File: src/rtl/float_pkg.sv
// Shared definitions for the iterative single-precision-style multiplier:
// FSM state codes, flag bit positions, operand classes and small helpers.
package float_pkg;

    // FSM state codes
    localparam logic [2:0] ST_IDLE      = 3'd0;
    localparam logic [2:0] ST_UNPACK    = 3'd1;
    localparam logic [2:0] ST_MULTIPLY  = 3'd2;
    localparam logic [2:0] ST_NORMALIZE = 3'd3;
    localparam logic [2:0] ST_ROUND     = 3'd4;
    localparam logic [2:0] ST_PACK      = 3'd5;

    // Bit positions inside the 4-bit flags vector
    localparam int FLG_INVALID   = 3;
    localparam int FLG_OVERFLOW  = 2;
    localparam int FLG_UNDERFLOW = 1;
    localparam int FLG_INEXACT   = 0;

    // Operand classes (subnormals are folded into CLS_ZERO)
    localparam logic [1:0] CLS_ZERO   = 2'd0;
    localparam logic [1:0] CLS_NORMAL = 2'd1;
    localparam logic [1:0] CLS_INF    = 2'd2;
    localparam logic [1:0] CLS_NAN    = 2'd3;

    // Exponent bias for a given exponent width
    function automatic int bias_of(input int exp_w);
        return (1 << (exp_w - 1)) - 1;
    endfunction

    // Canonical quiet NaN: sign 0, exponent all ones, only mantissa MSB set.
    // Returned wide; callers truncate to their own format width.
    function automatic logic [63:0] qnan_of(input int exp_w, input int man_w);
        logic [63:0] r;
        r = ((64'd1 << exp_w) - 64'd1) << man_w;
        r = r | (64'd1 << (man_w - 1));
        return r;
    endfunction

    // Classify an operand from its exponent/mantissa summary bits
    function automatic logic [1:0] classify(input logic exp_zero,
                                            input logic exp_ones,
                                            input logic man_nz);
        logic [1:0] c;
        if (exp_zero)      c = CLS_ZERO;
        else if (exp_ones) c = man_nz ? CLS_NAN : CLS_INF;
        else               c = CLS_NORMAL;
        return c;
    endfunction

endpackage

File: src/rtl/float_mul_rne_mul.sv
// Iterative shift-add mantissa multiplier. Retires BPC multiplier bits per
// cycle; the first group is retired on the very edge that samples start, so
// done pulses on the N-th step edge (counting the start edge as the first).
module mant_mul_iter #(
    parameter int W   = 24,
    parameter int BPC = 2
) (
    input  logic           clk,
    input  logic           rst,
    input  logic           start,
    input  logic [W-1:0]   a,
    input  logic [W-1:0]   b,
    output logic [2*W-1:0] product,
    output logic           done
);
    localparam int N  = (W + BPC - 1) / BPC;
    localparam int CW = $clog2(N + 1);
    localparam logic [CW-1:0] CNT_ONE  = CW'(1);
    localparam logic [CW-1:0] CNT_LOAD = CW'(N - 1);

    logic [2*W-1:0] mcand_q, acc_q;
    logic [W-1:0]   mplier_q;
    logic [CW-1:0]  cnt_q;
    logic           done_q;

    logic [2*W-1:0] mcand_c, acc_c, partial_c;
    logic [W-1:0]   mplier_c;
    logic           step_c;

    assign step_c = start || (cnt_q != '0);

    // Select fresh operands on start, then form the partial product of the
    // low BPC multiplier bits as a sum of shifted multiplicands.
    always_comb begin
        mcand_c   = start ? {{W{1'b0}}, a} : mcand_q;
        mplier_c  = start ? b : mplier_q;
        acc_c     = start ? '0 : acc_q;
        partial_c = '0;
        for (int j = 0; j < BPC; j++) begin
            if (mplier_c[j]) partial_c = partial_c + (mcand_c << j);
        end
    end

    // Step counter and done pulse; cleared by reset so no stale done survives
    always_ff @(posedge clk or negedge rst) begin
        if (!rst) begin
            cnt_q  <= '0;
            done_q <= 1'b0;
        end else if (start) begin
            cnt_q  <= CNT_LOAD;
            done_q <= (N == 1);
        end else if (cnt_q != '0) begin
            cnt_q  <= cnt_q - CNT_ONE;
            done_q <= (cnt_q == CNT_ONE);
        end else begin
            done_q <= 1'b0;
        end
    end

    // Accumulate and shift; datapath needs no reset value
    always_ff @(posedge clk) begin
        if (step_c) begin
            acc_q    <= acc_c + partial_c;
            mcand_q  <= mcand_c << BPC;
            mplier_q <= mplier_c >> BPC;
        end
    end

    assign product = acc_q;
    assign done    = done_q;

endmodule

File: src/rtl/float_mul_rne.sv
// Multi-cycle floating-point multiplier, round-to-nearest-even, DAZ/FTZ.
// Sequence: IDLE -> UNPACK -> (MULTIPLY -> NORMALIZE -> ROUND ->) PACK.
// Handshake: req is only looked at in IDLE; ack is a one-cycle pulse that
// comes with out/flags, and out/flags hold until the next ack.
module float_mul_rne
    import float_pkg::*;
#(
    parameter int EXP_W = 8,
    parameter int MAN_W = 23,
    parameter int BPC   = 2
) (
    input  logic                 clk,
    input  logic                 rst,
    input  logic                 req,
    input  logic [EXP_W+MAN_W:0] a,
    input  logic [EXP_W+MAN_W:0] b,
    output logic                 ack,
    output logic [EXP_W+MAN_W:0] out,
    output logic [3:0]           flags,
    output logic                 busy,
    output logic [2:0]           dbg_state_o
);
    localparam int FW = 1 + EXP_W + MAN_W;
    localparam int W  = MAN_W + 1;
    localparam int PW = 2 * W;
    localparam logic [FW-1:0] QNAN = FW'(qnan_of(EXP_W, MAN_W));
    localparam logic signed [EXP_W+1:0] BIAS_E = (EXP_W+2)'(bias_of(EXP_W));
    localparam logic signed [EXP_W+1:0] E_MAX  = (EXP_W+2)'((1 << EXP_W) - 1);
    localparam logic signed [EXP_W+1:0] E_ONE  = (EXP_W+2)'(1);
    localparam logic signed [EXP_W+1:0] E_ZERO = '0;

    // Control / output registers
    logic [2:0]    state_q;
    logic          ack_q;
    logic [FW-1:0] out_q;
    logic [3:0]    flags_q;

    // Datapath registers
    logic [FW-1:0]             a_q, b_q;
    logic                      sign_q, special_q, spec_inv_q;
    logic [FW-1:0]             spec_out_q;
    logic [PW-1:0]             prod_q;
    logic signed [EXP_W+1:0]   e_q;
    logic [MAN_W-1:0]          mant_q;
    logic                      g_q, r_q, s_q, inexact_q;

    // Unpack view of the latched operands
    logic [EXP_W-1:0] a_exp, b_exp;
    logic [MAN_W-1:0] a_man, b_man;
    logic [1:0]       a_cls, b_cls;
    logic             sign_c, special_c, spec_inv_c;
    logic [FW-1:0]    spec_out_c;

    assign a_exp  = a_q[FW-2:MAN_W];
    assign b_exp  = b_q[FW-2:MAN_W];
    assign a_man  = a_q[MAN_W-1:0];
    assign b_man  = b_q[MAN_W-1:0];
    assign a_cls  = classify(a_exp == '0, &a_exp, |a_man);
    assign b_cls  = classify(b_exp == '0, &b_exp, |b_man);
    assign sign_c = a_q[FW-1] ^ b_q[FW-1];
    assign special_c = (a_cls != CLS_NORMAL) || (b_cls != CLS_NORMAL);

    // Result for the special path (NaN, inf, zero operands)
    always_comb begin
        spec_out_c = '0;
        spec_inv_c = 1'b0;
        if ((a_cls == CLS_NAN) || (b_cls == CLS_NAN) ||
            ((a_cls == CLS_INF) && (b_cls == CLS_ZERO)) ||
            ((a_cls == CLS_ZERO) && (b_cls == CLS_INF))) begin
            spec_out_c = QNAN;
            spec_inv_c = 1'b1;
        end else if ((a_cls == CLS_INF) || (b_cls == CLS_INF)) begin
            spec_out_c = {sign_c, {EXP_W{1'b1}}, {MAN_W{1'b0}}};
        end else begin
            spec_out_c = {sign_c, {(FW-1){1'b0}}};
        end
    end

    // Mantissa multiplier, launched straight out of UNPACK
    logic          start_c, mul_done;
    logic [PW-1:0] mul_prod;

    assign start_c = (state_q == ST_UNPACK) && !special_c;

    mant_mul_iter #(.W(W), .BPC(BPC)) u_mul (
        .clk     (clk),
        .rst     (rst),
        .start   (start_c),
        .a       ({1'b1, a_man}),
        .b       ({1'b1, b_man}),
        .product (mul_prod),
        .done    (mul_done)
    );

    // Normalize: product is in [1,4); drop the leading one and keep G/R/S
    logic [PW-2:0]    norm_c;
    logic [MAN_W-1:0] nmant_c;
    logic             guard_c, round_c, sticky_c;

    assign norm_c   = prod_q[PW-1] ? prod_q[PW-2:0] : {prod_q[PW-3:0], 1'b0};
    assign nmant_c  = norm_c[PW-2 -: MAN_W];
    assign guard_c  = norm_c[MAN_W];
    assign round_c  = norm_c[MAN_W-1];
    assign sticky_c = |norm_c[MAN_W-2:0];

    // Round to nearest even; a carry-out leaves the mantissa at zero
    logic           round_up_c;
    logic [MAN_W:0] mant_inc_c;

    assign round_up_c = g_q & (r_q | s_q | mant_q[0]);
    assign mant_inc_c = {1'b0, mant_q} + {{MAN_W{1'b0}}, round_up_c};

    // Final result selection with overflow to inf and flush-to-zero
    logic [FW-1:0] pack_out_c;
    logic [3:0]    pack_flags_c;

    always_comb begin
        pack_out_c   = '0;
        pack_flags_c = '0;
        if (special_q) begin
            pack_out_c                = spec_out_q;
            pack_flags_c[FLG_INVALID] = spec_inv_q;
        end else if (e_q >= E_MAX) begin
            pack_out_c                 = {sign_q, {EXP_W{1'b1}}, {MAN_W{1'b0}}};
            pack_flags_c[FLG_OVERFLOW] = 1'b1;
            pack_flags_c[FLG_INEXACT]  = 1'b1;
        end else if (e_q <= E_ZERO) begin
            pack_out_c                  = {sign_q, {(FW-1){1'b0}}};
            pack_flags_c[FLG_UNDERFLOW] = 1'b1;
            pack_flags_c[FLG_INEXACT]   = 1'b1;
        end else begin
            pack_out_c                = {sign_q, e_q[EXP_W-1:0], mant_q};
            pack_flags_c[FLG_INEXACT] = inexact_q;
        end
    end

    // FSM and output registers; reset aborts any operation immediately
    always_ff @(posedge clk or negedge rst) begin
        if (!rst) begin
            state_q <= ST_IDLE;
            ack_q   <= 1'b0;
            out_q   <= '0;
            flags_q <= '0;
        end else begin
            ack_q <= 1'b0;
            case (state_q)
                ST_IDLE:      if (req) state_q <= ST_UNPACK;
                ST_UNPACK:    state_q <= special_c ? ST_PACK : ST_MULTIPLY;
                ST_MULTIPLY:  if (mul_done) state_q <= ST_NORMALIZE;
                ST_NORMALIZE: state_q <= ST_ROUND;
                ST_ROUND:     state_q <= ST_PACK;
                ST_PACK: begin
                    out_q   <= pack_out_c;
                    flags_q <= pack_flags_c;
                    ack_q   <= 1'b1;
                    state_q <= ST_IDLE;
                end
                default:      state_q <= ST_IDLE;
            endcase
        end
    end

    // Datapath stepping, one stage per FSM state
    always_ff @(posedge clk) begin
        case (state_q)
            ST_IDLE: begin
                if (req) begin
                    a_q <= a;
                    b_q <= b;
                end
            end
            ST_UNPACK: begin
                sign_q     <= sign_c;
                special_q  <= special_c;
                spec_out_q <= spec_out_c;
                spec_inv_q <= spec_inv_c;
            end
            ST_MULTIPLY: begin
                if (mul_done) begin
                    prod_q <= mul_prod;
                    e_q    <= $signed({2'b00, a_exp}) + $signed({2'b00, b_exp}) - BIAS_E;
                end
            end
            ST_NORMALIZE: begin
                mant_q <= nmant_c;
                g_q    <= guard_c;
                r_q    <= round_c;
                s_q    <= sticky_c;
                if (prod_q[PW-1]) e_q <= e_q + E_ONE;
            end
            ST_ROUND: begin
                mant_q    <= mant_inc_c[MAN_W-1:0];
                inexact_q <= g_q | r_q | s_q;
                if (mant_inc_c[MAN_W]) e_q <= e_q + E_ONE;
            end
            default: ;
        endcase
    end

    assign ack         = ack_q;
    assign out         = out_q;
    assign flags       = flags_q;
    assign busy        = (state_q != ST_IDLE);
    assign dbg_state_o = state_q;

endmodule
File: config.mk
export PLATFORM = ihp-sg13g2
export DESIGN_NAME = float_mul_rne
export DESIGN_NICKNAME = d
export VERILOG_FILES = /design/src/rtl/float_pkg.sv /design/src/rtl/float_mul_rne_mul.sv /design/src/rtl/float_mul_rne.sv
export SDC_FILE = /design/constraint.sdc
export NUM_CORES = 1
export LEC_CHECK = 0
export BUFFER_PORTS_ARGS = -buffer_cell sg13g2_buf_2
export CORE_MARGIN = 30
export CORE_UTILIZATION = 65
export CTS_BUF_LIST = sg13g2_buf_16
export DETAILED_ROUTE_END_ITERATION = 8
export PLACE_DENSITY = 0.85
export SLEW_MARGIN = 20
export SYNTH_ARGS = -nofsm -noshare
export SYNTH_HDL_FRONTEND = slang
export SYNTH_SLANG_ARGS = --single-unit
File: constraint.sdc
create_clock -name clk -period 11.3 [get_ports clk]
set_input_delay 2.825 -clock clk [delete_from_list [all_inputs] [get_ports clk]]
set_output_delay 2.825 -clock clk [all_outputs]
set_load 0.01 [all_outputs]
==> flow_summary.ini, run 1 <==
[synthesis]
ys_ff_latch = 316
synthCells = 3241
yosysMostFrequentCell = nand2_1
avgSynthCellArea_um2 = 13.7
seq_area_frac_synth = 0.350
synth_area_leader_cell = dfrbpq_1
synthTopCellsByArea = dfrbpq_1, mux2_1, o21ai_1, nand2_1, buf_1
synthTopCellsByCount = nand2_1, o21ai_1, dfrbpq_1
dominantRegCellSynth = dfrbpq_1
yosys_warnings = 1
netlist.area_leader.share = 0.350
syn_area_um2 = 44300
ys_types = 41

[drt]
wl_um = 91600
dr_total_vias = 23540
route.metal3.wl_um = 38400
drc = 0
antenna_left = 0
wl_per_cell_um = 26.1
vias_per_cell = 6.70
dr.pass1.iters = 5
metal2_length_um = 45500
dr.first_iter.drc_count = 1772
dr_wl_metal4_um = 7400

[place]
dp.cells = 3466
portBuffers = 107
hpwlAfterDp_um = 72000
post-place-ws_ns = 5.76
place_congestion = 0.547

[timing]
post-route-period-util = 0.507
setup_viol_count_final = 0
drv_slew = 0
finalWorstSetupSlack_ns = 5.57
relSlewSlack = 0.725
fin_setup_tns_ns = 0
hold_viol_final = 0
min_period_ns = 5.73
fin_hold_ws_ns = 0.287
worst_pin_slew_ns = 0.690
clock_skew_ns = 0.0144
grt_setup_unrepaired = false
drv_fanout = 0
fmax_mhz = 175

[grt]
grt_pass1_vias = 22069
overflow = 0
grt_pass1_wl_um = 144000
antenna_found_initial = 0
grt_usage = 0.112
grt_max_degree = 9

[cells_and_area]
fillers = 3073
final_util = 0.712
syn_to_final_growth_pct = 7.74
drive_gt1_frac = 0.0552
final_nets = 3584
layout.cells.non_filler = 3516
antenna-diode-count = 0

[critical_path]
r2r_slack_ns = 5.57
ff2ff_path_depth = 30
crit_required_ns = 11.45
crit_slowest_cell = o21ai_1
cp_top_family = simple AND/OR/NAND/NOR gates
timing.rr.end = u_mul.product[46]
worstPathMaxFanout = 8
critPathLaunchType = flop
critPathMaxStageDelay_ns = 0.37
endpoint = u_mul.product[46]
worst-setup-path-type = reg -> reg
cp-end-kind = flop
crit_path_frequent_cell = buf_1
r2r_start = a_q[30]
crit_buf_inv = 5
arrival_ns = 5.88
crit_start = a_q[30]
crit_cells = 30

[cts]
cts-root-buf = buf_16
cts-buffers-inserted = 49
clock-sinks = 316
cts_buffer_depth = 3
post-cts-setup-buffers = 0
cts_tree = done
worstSkewPairLatency_ns = 0.27
cts_resized = 0
htreeDepth = 3
cts_hold_buffers = 0
clk_pin_slew_ns = 0.02

[floorplanning]
taps = 0
coreArea_um2 = 67000
die_area_um2 = 103000
row_count = 68
chipHeight_um = 321
die_x_um = 321
ios = 108
initial_core_util = 0.661

[status]
outcome = completed

[flow_run]
drv_cap = 0

[power]
ir_worst_vdd_v = 0.00350
power_density_nw_per_um2 = 137
p_leak_uw = 1.50

[hold_path]
hold_class = reg -> reg
-- kinds of logic after synthesis --
family,count (synthesis),synth area share
XOR/XNOR,126,0.0413
flip-flops,316,0.350
AND/OR/NAND/NOR,1241,0.245
multiplexers,212,0.0870
AO/OA/AOI/OAI,776,0.176
buffers and inverters,569,0.101
other,1,0.000164
-- layout by cell type (no fill, tap or decap), drive strengths merged --
master	Yosys	routed
buf	416	420
nand2	377	377
o21ai	328	328
dfrbpq	316	316
tiehi	1	271
nor2	247	247
a21oi	243	243
mux2	212	212
inv	153	154
nand3	117	117
and2	100	100
xnor2	90	90
nor3	89	89
a22oi	88	88
a221oi	62	62
nand2b	58	58
a21o	55	55
nor4	48	48
nand4	46	46
or2	37	37
xor2	36	36
nor2b	34	34
and3	27	27
and4	17	17
or3	17	17
nand3b	15	15
or4	12	12
-- how the worst min path moves through the flow --
| stage | from | end | slack [ns] | depth (start not counted) |
|---|---|---|---|---|
| finish | prod_q[20] | prod_q[20] | 0.29 | 2 |
| CTS | prod_q[20] | prod_q[20] | 0.29 | 2 |
| global placement | prod_q[14] | prod_q[14] | 0.27 | 2 |
| global route | out[22] | out[22] | 0.30 | 2 |
| detailed placement | prod_q[20] | prod_q[20] | 0.28 | 2 |
| floorplan | prod_q[46] | prod_q[46] | 0.26 | 2 |
-- stage by stage --
stage / total power, uW / area [um2]
detailed placement: 5500 / 45500
global placement: 5360 / 45500
global route: 6930 / 47700
CTS: 6500 / 47700
finish: 6560 / 47700
floorplan: 4930 / 46200
-- per-layer routing --
layer | vias to the layer above | track usage | share of wire
Metal1 | 11573 | - | -
Metal2 | 10616 | 0.287 | 0.50
Metal3 | 1328 | 0.168 | 0.42
Metal4 | 23 | 0.00679 | 0.081
Metal5 | - | 0 | 0.0023
-- tightest hold or removal path, stage by stage (launching register included) --
cell and delay [ns]:
dfrbpq_1 0.17, nand2_1 0.04, o21ai_1 0.04
-- cell type report --
class | count | area [um2] | area share
clock inverters | 1 | 10.9 | 0.000228
flip-flops and latches | 316 | 15500 | 0.325
inverters | 153 | 833 | 0.0175
multi-input cells | 2355 | 24300 | 0.509
repair buffers | 371 | 2890 | 0.0605
clock buffers | 49 | 2220 | 0.0466
tie cells | 271 | 1970 | 0.0412
-- state kept, by name (all words and copies together), names as in the netlist, 10 cells and up --
name / flops
mant_q: 23
prod_q: 48
u_mul.product: 48
out: 32
b_q: 32
u_mul.mcand_q: 46
a_q: 32
e_q: 10
u_mul.mplier_q: 22
-- where the power goes --
group | switching [uW] | internal, uW
logic | 1850 | 1210
clock network | 331 | 632
registers | 327 | 2210
total | 2510 | 4050
Power figures use the tool's default switching activity.
==> inputs of run 2 (changes only) <==
--- a/config.mk
+++ b/config.mk
@@ -7,10 +7,10 @@
 export LEC_CHECK = 0
 export BUFFER_PORTS_ARGS = -buffer_cell sg13g2_buf_2
 export CORE_MARGIN = 30
-export CORE_UTILIZATION = 65
+export CORE_UTILIZATION = 57
 export CTS_BUF_LIST = sg13g2_buf_16
 export DETAILED_ROUTE_END_ITERATION = 8
-export PLACE_DENSITY = 0.85
+export PLACE_DENSITY = 0.79
 export SLEW_MARGIN = 20
 export SYNTH_ARGS = -nofsm -noshare
 export SYNTH_HDL_FRONTEND = slang
==> constraint.sdc (replaced) <==
create_clock -name clk -period 5.2 [get_ports clk]
set_input_delay 1.3 -clock clk [delete_from_list [all_inputs] [get_ports clk]]
set_output_delay 1.3 -clock clk [all_outputs]
set_load 0.01 [all_outputs]
==> run 2 against run 1 <==
Compared with the run above: design area up 0.78%; routed wire length is 0.35% higher; critical path depth is 1 lower; worst hold slack barely moved; sequential share of layout area shrank 0.25 points; utilization decreased by 8.6 points; non-clock buffer count grew 45; first-iteration DRC count down 13%; register-to-register slack lost 5.3 ns; global-route usage shrank 1.2 points; fmax is 16% higher; critical endpoint unchanged; largest cell class unchanged.
==> flow_summary.ini, run 2 (synthesis results as in run 1) <==
[cts]
clk_pin_slew_ns = 0.02
cts-root-buf = buf_16
htreeDepth = 3
worstSkewPairLatency_ns = 0.28
cts_tree = done
cts_buffer_depth = 3
cts-buffers-inserted = 49
clock-sinks = 316

[drt]
dr.pass1.iters = 6
drc = 0
dr.first_iter.drc_count = 1535
vias_per_cell = 6.55
wl_per_cell_um = 25.8
wl_um = 91900
antenna_left = 0
dr_total_vias = 23317

[cells_and_area]
drive_gt1_frac = 0.0573
final_nets = 3629
antenna-diode-count = 0
syn_to_final_growth_pct = 8.58
final_util = 0.626
final_area_um2 = 48100
layout_common_cells = nand2_1, o21ai_1, dfrbpq_1
final_common_cell = nand2_1

[critical_path]
crit_path_frequent_cell = o21ai_1
worst-setup-path-type = reg -> reg
r2r_start = b_q[25]
critPathLaunchType = flop
crit_start = b_q[25]
critPathMaxStageDelay_ns = 0.35
arrival_ns = 5.09
cp-end-kind = flop
worstPathMaxFanout = 7
crit_slowest_cell = a221oi_1
crit_required_ns = 5.36

[grt]
grt_max_degree = 9
grt_usage = 0.101
grt_pass1_vias = 22197
antenna_found_initial = 0
overflow = 0
grt_pass1_wl_um = 144000

[place]
place_congestion = 0.521
hpwlAfterDp_um = 72900
placed_area_um2 = 45600
post-place-ws_ns = 0.215
portBuffers = 107

[floorplanning]
chipHeight_um = 339
die_x_um = 339
row_count = 73
coreArea_um2 = 76800
initial_core_util = 0.576
taps = 0
ios = 108
die_area_um2 = 115000

[flow_run]
drv_cap = 0

[status]
outcome = completed

[timing]
post-route-period-util = 0.948
setup_viol_count_final = 0
clock_skew_ns = 0.0148
drv_fanout = 0
finalWorstSetupSlack_ns = 0.269
min_period_ns = 4.93
drv_slew = 0
hold_viol_final = 0
worst_pin_slew_ns = 0.714
fin_setup_tns_ns = 0
fmax_mhz = 203
relSlewSlack = 0.715

[power]
p_leak_uw = 2.05
power_density_nw_per_um2 = 298
total_power_uw = 14300
ir_worst_vdd_v = 0.00859

[hold_path]
hold_path.startpoint = out[22]
hold_class = reg -> reg
## run 2: changes by cell type in the layout (fill, tap and decap cells not counted)
cell and delta:
buf_4 +2, buf_2 +6, buf_8 +1, mux2_1 -1
buf_1 +36, mux2_2 +1
## run 2: routing by layer
layer   GRT usage  vias up  routed length, um
Metal5   0.000353        -                268
Metal4    0.00752       42               7080
Metal3      0.156     1131              39400
Metal2      0.250    10482              45200
Metal1          -    11662                  -
## run 2: stage by stage
stage | hold slack (ns) | cells
6_report | 0.287 | 3561
2_1_floorplan | 0.260 | 3511
4_1_cts | 0.288 | 3533
5_1_grt | 0.305 | 3561
3_3_place_gp | 0.273 | 3483
3_5_place_dp | 0.282 | 3483
## run 2: worst paths after layout
kind / endpoint / slack, ns / cells after the start
min reg2reg: out[22] / 0.29 / 2
min: out[22] / 0.29 / 2
min in group asynchronous: dbg_state_o[1] / 1.25 / 1
max: u_mul.product[46] / 0.27 / 29
max reg2reg: u_mul.product[46] / 0.27 / 29
max in group asynchronous: out[17] / 3.27 / 4
## run 2: area by class of cell
class	instances	area [um2]
Clock buffer	49	2220
Clock inverter	1	10.9
Fill cell	4010	28800
Inverter	153	833
Multi-Input combinational cell	2355	24300
Sequential cell	316	15500
Tie cell	271	1970
Timing Repair Buffer	416	3260
## run 2: report_power, final
group | switching [uW] | internal [uW]
combinational | 4040 | 2700
clock | 723 | 1370
sequential | 707 | 4800
## run 2: critical path: cells and delay by family, from the launching register on
| family | cells | cell delay, ns |
|---|---|---|
| buf+inv | 4 | 0.65 |
| mux | 3 | 0.51 |
| flops | 1 | 0.23 |
| xor+xnor | 1 | 0.19 |
| compound gates | 11 | 1.77 |
| simple gates | 10 | 1.43 |
## run 2: timing repair
item / CTS / global route
hold buffers: 0 / 0
setup buffers: 0 / 28
resized for setup: 0 / 1
endpoints found under the setup margin: 0 / 6
==> inputs of run 3 (changes only) <==
--- a/config.mk
+++ b/config.mk
@@ -6,11 +6,13 @@
 export NUM_CORES = 1
 export LEC_CHECK = 0
 export BUFFER_PORTS_ARGS = -buffer_cell sg13g2_buf_2
+export CELL_PAD_IN_SITES_DETAIL_PLACEMENT = 1
+export CELL_PAD_IN_SITES_GLOBAL_PLACEMENT = 1
 export CORE_MARGIN = 30
-export CORE_UTILIZATION = 57
+export CORE_UTILIZATION = 45
 export CTS_BUF_LIST = sg13g2_buf_16
 export DETAILED_ROUTE_END_ITERATION = 8
-export PLACE_DENSITY = 0.79
+export PLACE_DENSITY_LB_ADDON = 0.1
 export SLEW_MARGIN = 20
 export SYNTH_ARGS = -nofsm -noshare
 export SYNTH_HDL_FRONTEND = slang
==> run 3 against run 2 <==
Compared with the run above: total power up 2.5%; worst hold slack worse by 0.00063 ns; sequential cell count unchanged; design area up 0.80%; routed wire length up 16%; sequential power is 0.9% higher; sequential share of layout area is 0.25 points lower.
==> flow_summary.ini, run 3 (synthesis results as in run 1) <==
[status]
outcome = completed

[critical_path]
endpoint = u_mul.product[46]
crit_slowest_cell = mux2_2
worstPathMaxFanout = 8
critPathLaunchType = flop
worst-setup-path-type = reg -> reg
crit_path_frequent_cell = buf_1
crit_start = b_q[29]
critPathMaxStageDelay_ns = 0.24
r2r_start = b_q[29]
r2r_slack_ns = 0.26
crit_required_ns = 5.37
crit_buf_inv = 17
cp-end-kind = flop
cp_top_family = buffers and inverters
timing.rr.end = u_mul.product[46]
crit_cells = 39
arrival_ns = 5.11
ff2ff_path_depth = 39

[cells_and_area]
antenna-diode-count = 0
layout_common_cells = nand2_1, o21ai_1, dfrbpq_1
multiInputGateArea_um2 = 24300
fillers = 6990
ff_latch_area_um2 = 15500
syn_to_final_growth_pct = 9.44
final_util = 0.499
final_area_um2 = 48500
final_common_cell = nand2_1
drive_gt1_frac = 0.0650
final_nets = 3666

[timing]
post-route-period-util = 0.949
drv_fanout = 0
setup_viol_count_final = 0
clock_skew_ns = 0.0145
fmax_mhz = 203
min_period_ns = 4.94
relSlewSlack = 0.679
worst_pin_slew_ns = 0.806
hold_viol_final = 0
finalWorstSetupSlack_ns = 0.265
fin_setup_tns_ns = 0
grt_setup_unrepaired = true
drv_slew = 0

[grt]
grt_usage = 0.0975
grt_pass1_vias = 23681
grt_max_degree = 9
grt_pass1_wl_um = 164000
overflow = 0
antenna_found_initial = 0

[cts]
cts-root-buf = buf_16
cts_hold_buffers = 0
htreeDepth = 3
cts_tree = done
worstSkewPairLatency_ns = 0.29
clk_pin_slew_ns = 0.03
clock-sinks = 316
cts-buffers-inserted = 49
cts_buffer_depth = 3

[power]
p_sw_uw = 5750
internal_power_uw = 8950
power_density_nw_per_um2 = 303
clkPwrFrac = 0.145
power_frac_seq = 0.379
p_leak_uw = 2.90
ir_worst_vdd_v = 0.00580
combPwrFrac = 0.476
switching_share = 0.391
total_power_uw = 14700

[drt]
dr.first_iter.drc_count = 1270
metal2_length_um = 55200
drc = 0
wl_um = 107000
wl_per_cell_um = 29.7
antenna_left = 0
route.metal3.wl_um = 48400
dr_total_vias = 23069
dr_wl_metal4_um = 3030
vias_per_cell = 6.41
dr.pass1.iters = 5

[place]
place_congestion = 0.501
hpwlAfterDp_um = 85200
post-place-ws_ns = 0.0116
portBuffers = 107
placed_area_um2 = 45700

[floorplanning]
coreArea_um2 = 97000
row_count = 82
ios = 108
initial_core_util = 0.456
taps = 0
die_x_um = 374
chipHeight_um = 374
die_area_um2 = 140000

[hold_path]
min_path_cells = 2
hold_class = reg -> reg

[flow_run]
drv_cap = 0
[run 3: changes by cell type in the layout (fill, tap and decap cells not counted), sizes merged]
cell	before	now
buf	465	502
[run 3: metal layers]
layer / track usage / up-vias / part of all wire
Metal2: 0.235 / 10853 / 0.52
Metal3: 0.160 / 479 / 0.45
Metal1: - / 11723 / -
Metal5: 0 / - / 0.00088
Metal4: 0.00181 / 14 / 0.028
[run 3: worst min-delay path by stage]
| stage | startpoint | endpoint | slack, ns |
|---|---|---|---|
| 6_report | prod_q[14] | prod_q[14] | 0.29 |
| 5_1_grt | u_mul.product[4] | prod_q[4] | 0.30 |
| 4_1_cts | prod_q[14] | prod_q[14] | 0.28 |
| 3_5_place_dp | prod_q[14] | prod_q[14] | 0.28 |
| 3_3_place_gp | prod_q[4] | prod_q[4] | 0.27 |
| 2_1_floorplan | prod_q[46] | prod_q[46] | 0.26 |
[run 3: final cells by class]
class | instances | area share
clock buffers | 49 | 0.0459
clock inverters | 1 | 0.000225
inverters | 153 | 0.0172
multi-input cells | 2355 | 0.502
flip-flops and latches | 316 | 0.319
tie cells | 271 | 0.0406
repair buffers | 453 | 0.0749
[run 3: power groups by stage]
stage               combinational, uW  clock, uW  sequential [uW]
global placement                 6550          0             5560
finish                           7010       2130             5560
global route                     7750       2250             5690
CTS                              6810       2160             5580
detailed placement               6760          0             5600
floorplan                        5680          0             5040
[run 3: per-stage QoR]
| step | std cells | hold slack, ns |
|---|---|---|
| floorplan | 3511 | 0.260 |
| global placement | 3491 | 0.274 |
| detailed placement | 3491 | 0.277 |
| CTS | 3541 | 0.285 |
| global route | 3598 | 0.301 |
| finish | 3598 | 0.286 |
[run 3: what timing repair did]
item                                    in CTS  in global routing
setup buffers                                0                 57
endpoints found under the setup margin       0                 14
resized for setup                            0                 13
[run 3: worst min-delay path, delay by kind of cell, from the launching register on]
kind             cells  cell delay, ns
flip-flops           1            0.17
AND/OR/NAND/NOR      1            0.04
AO/OA/AOI/OAI        1            0.04
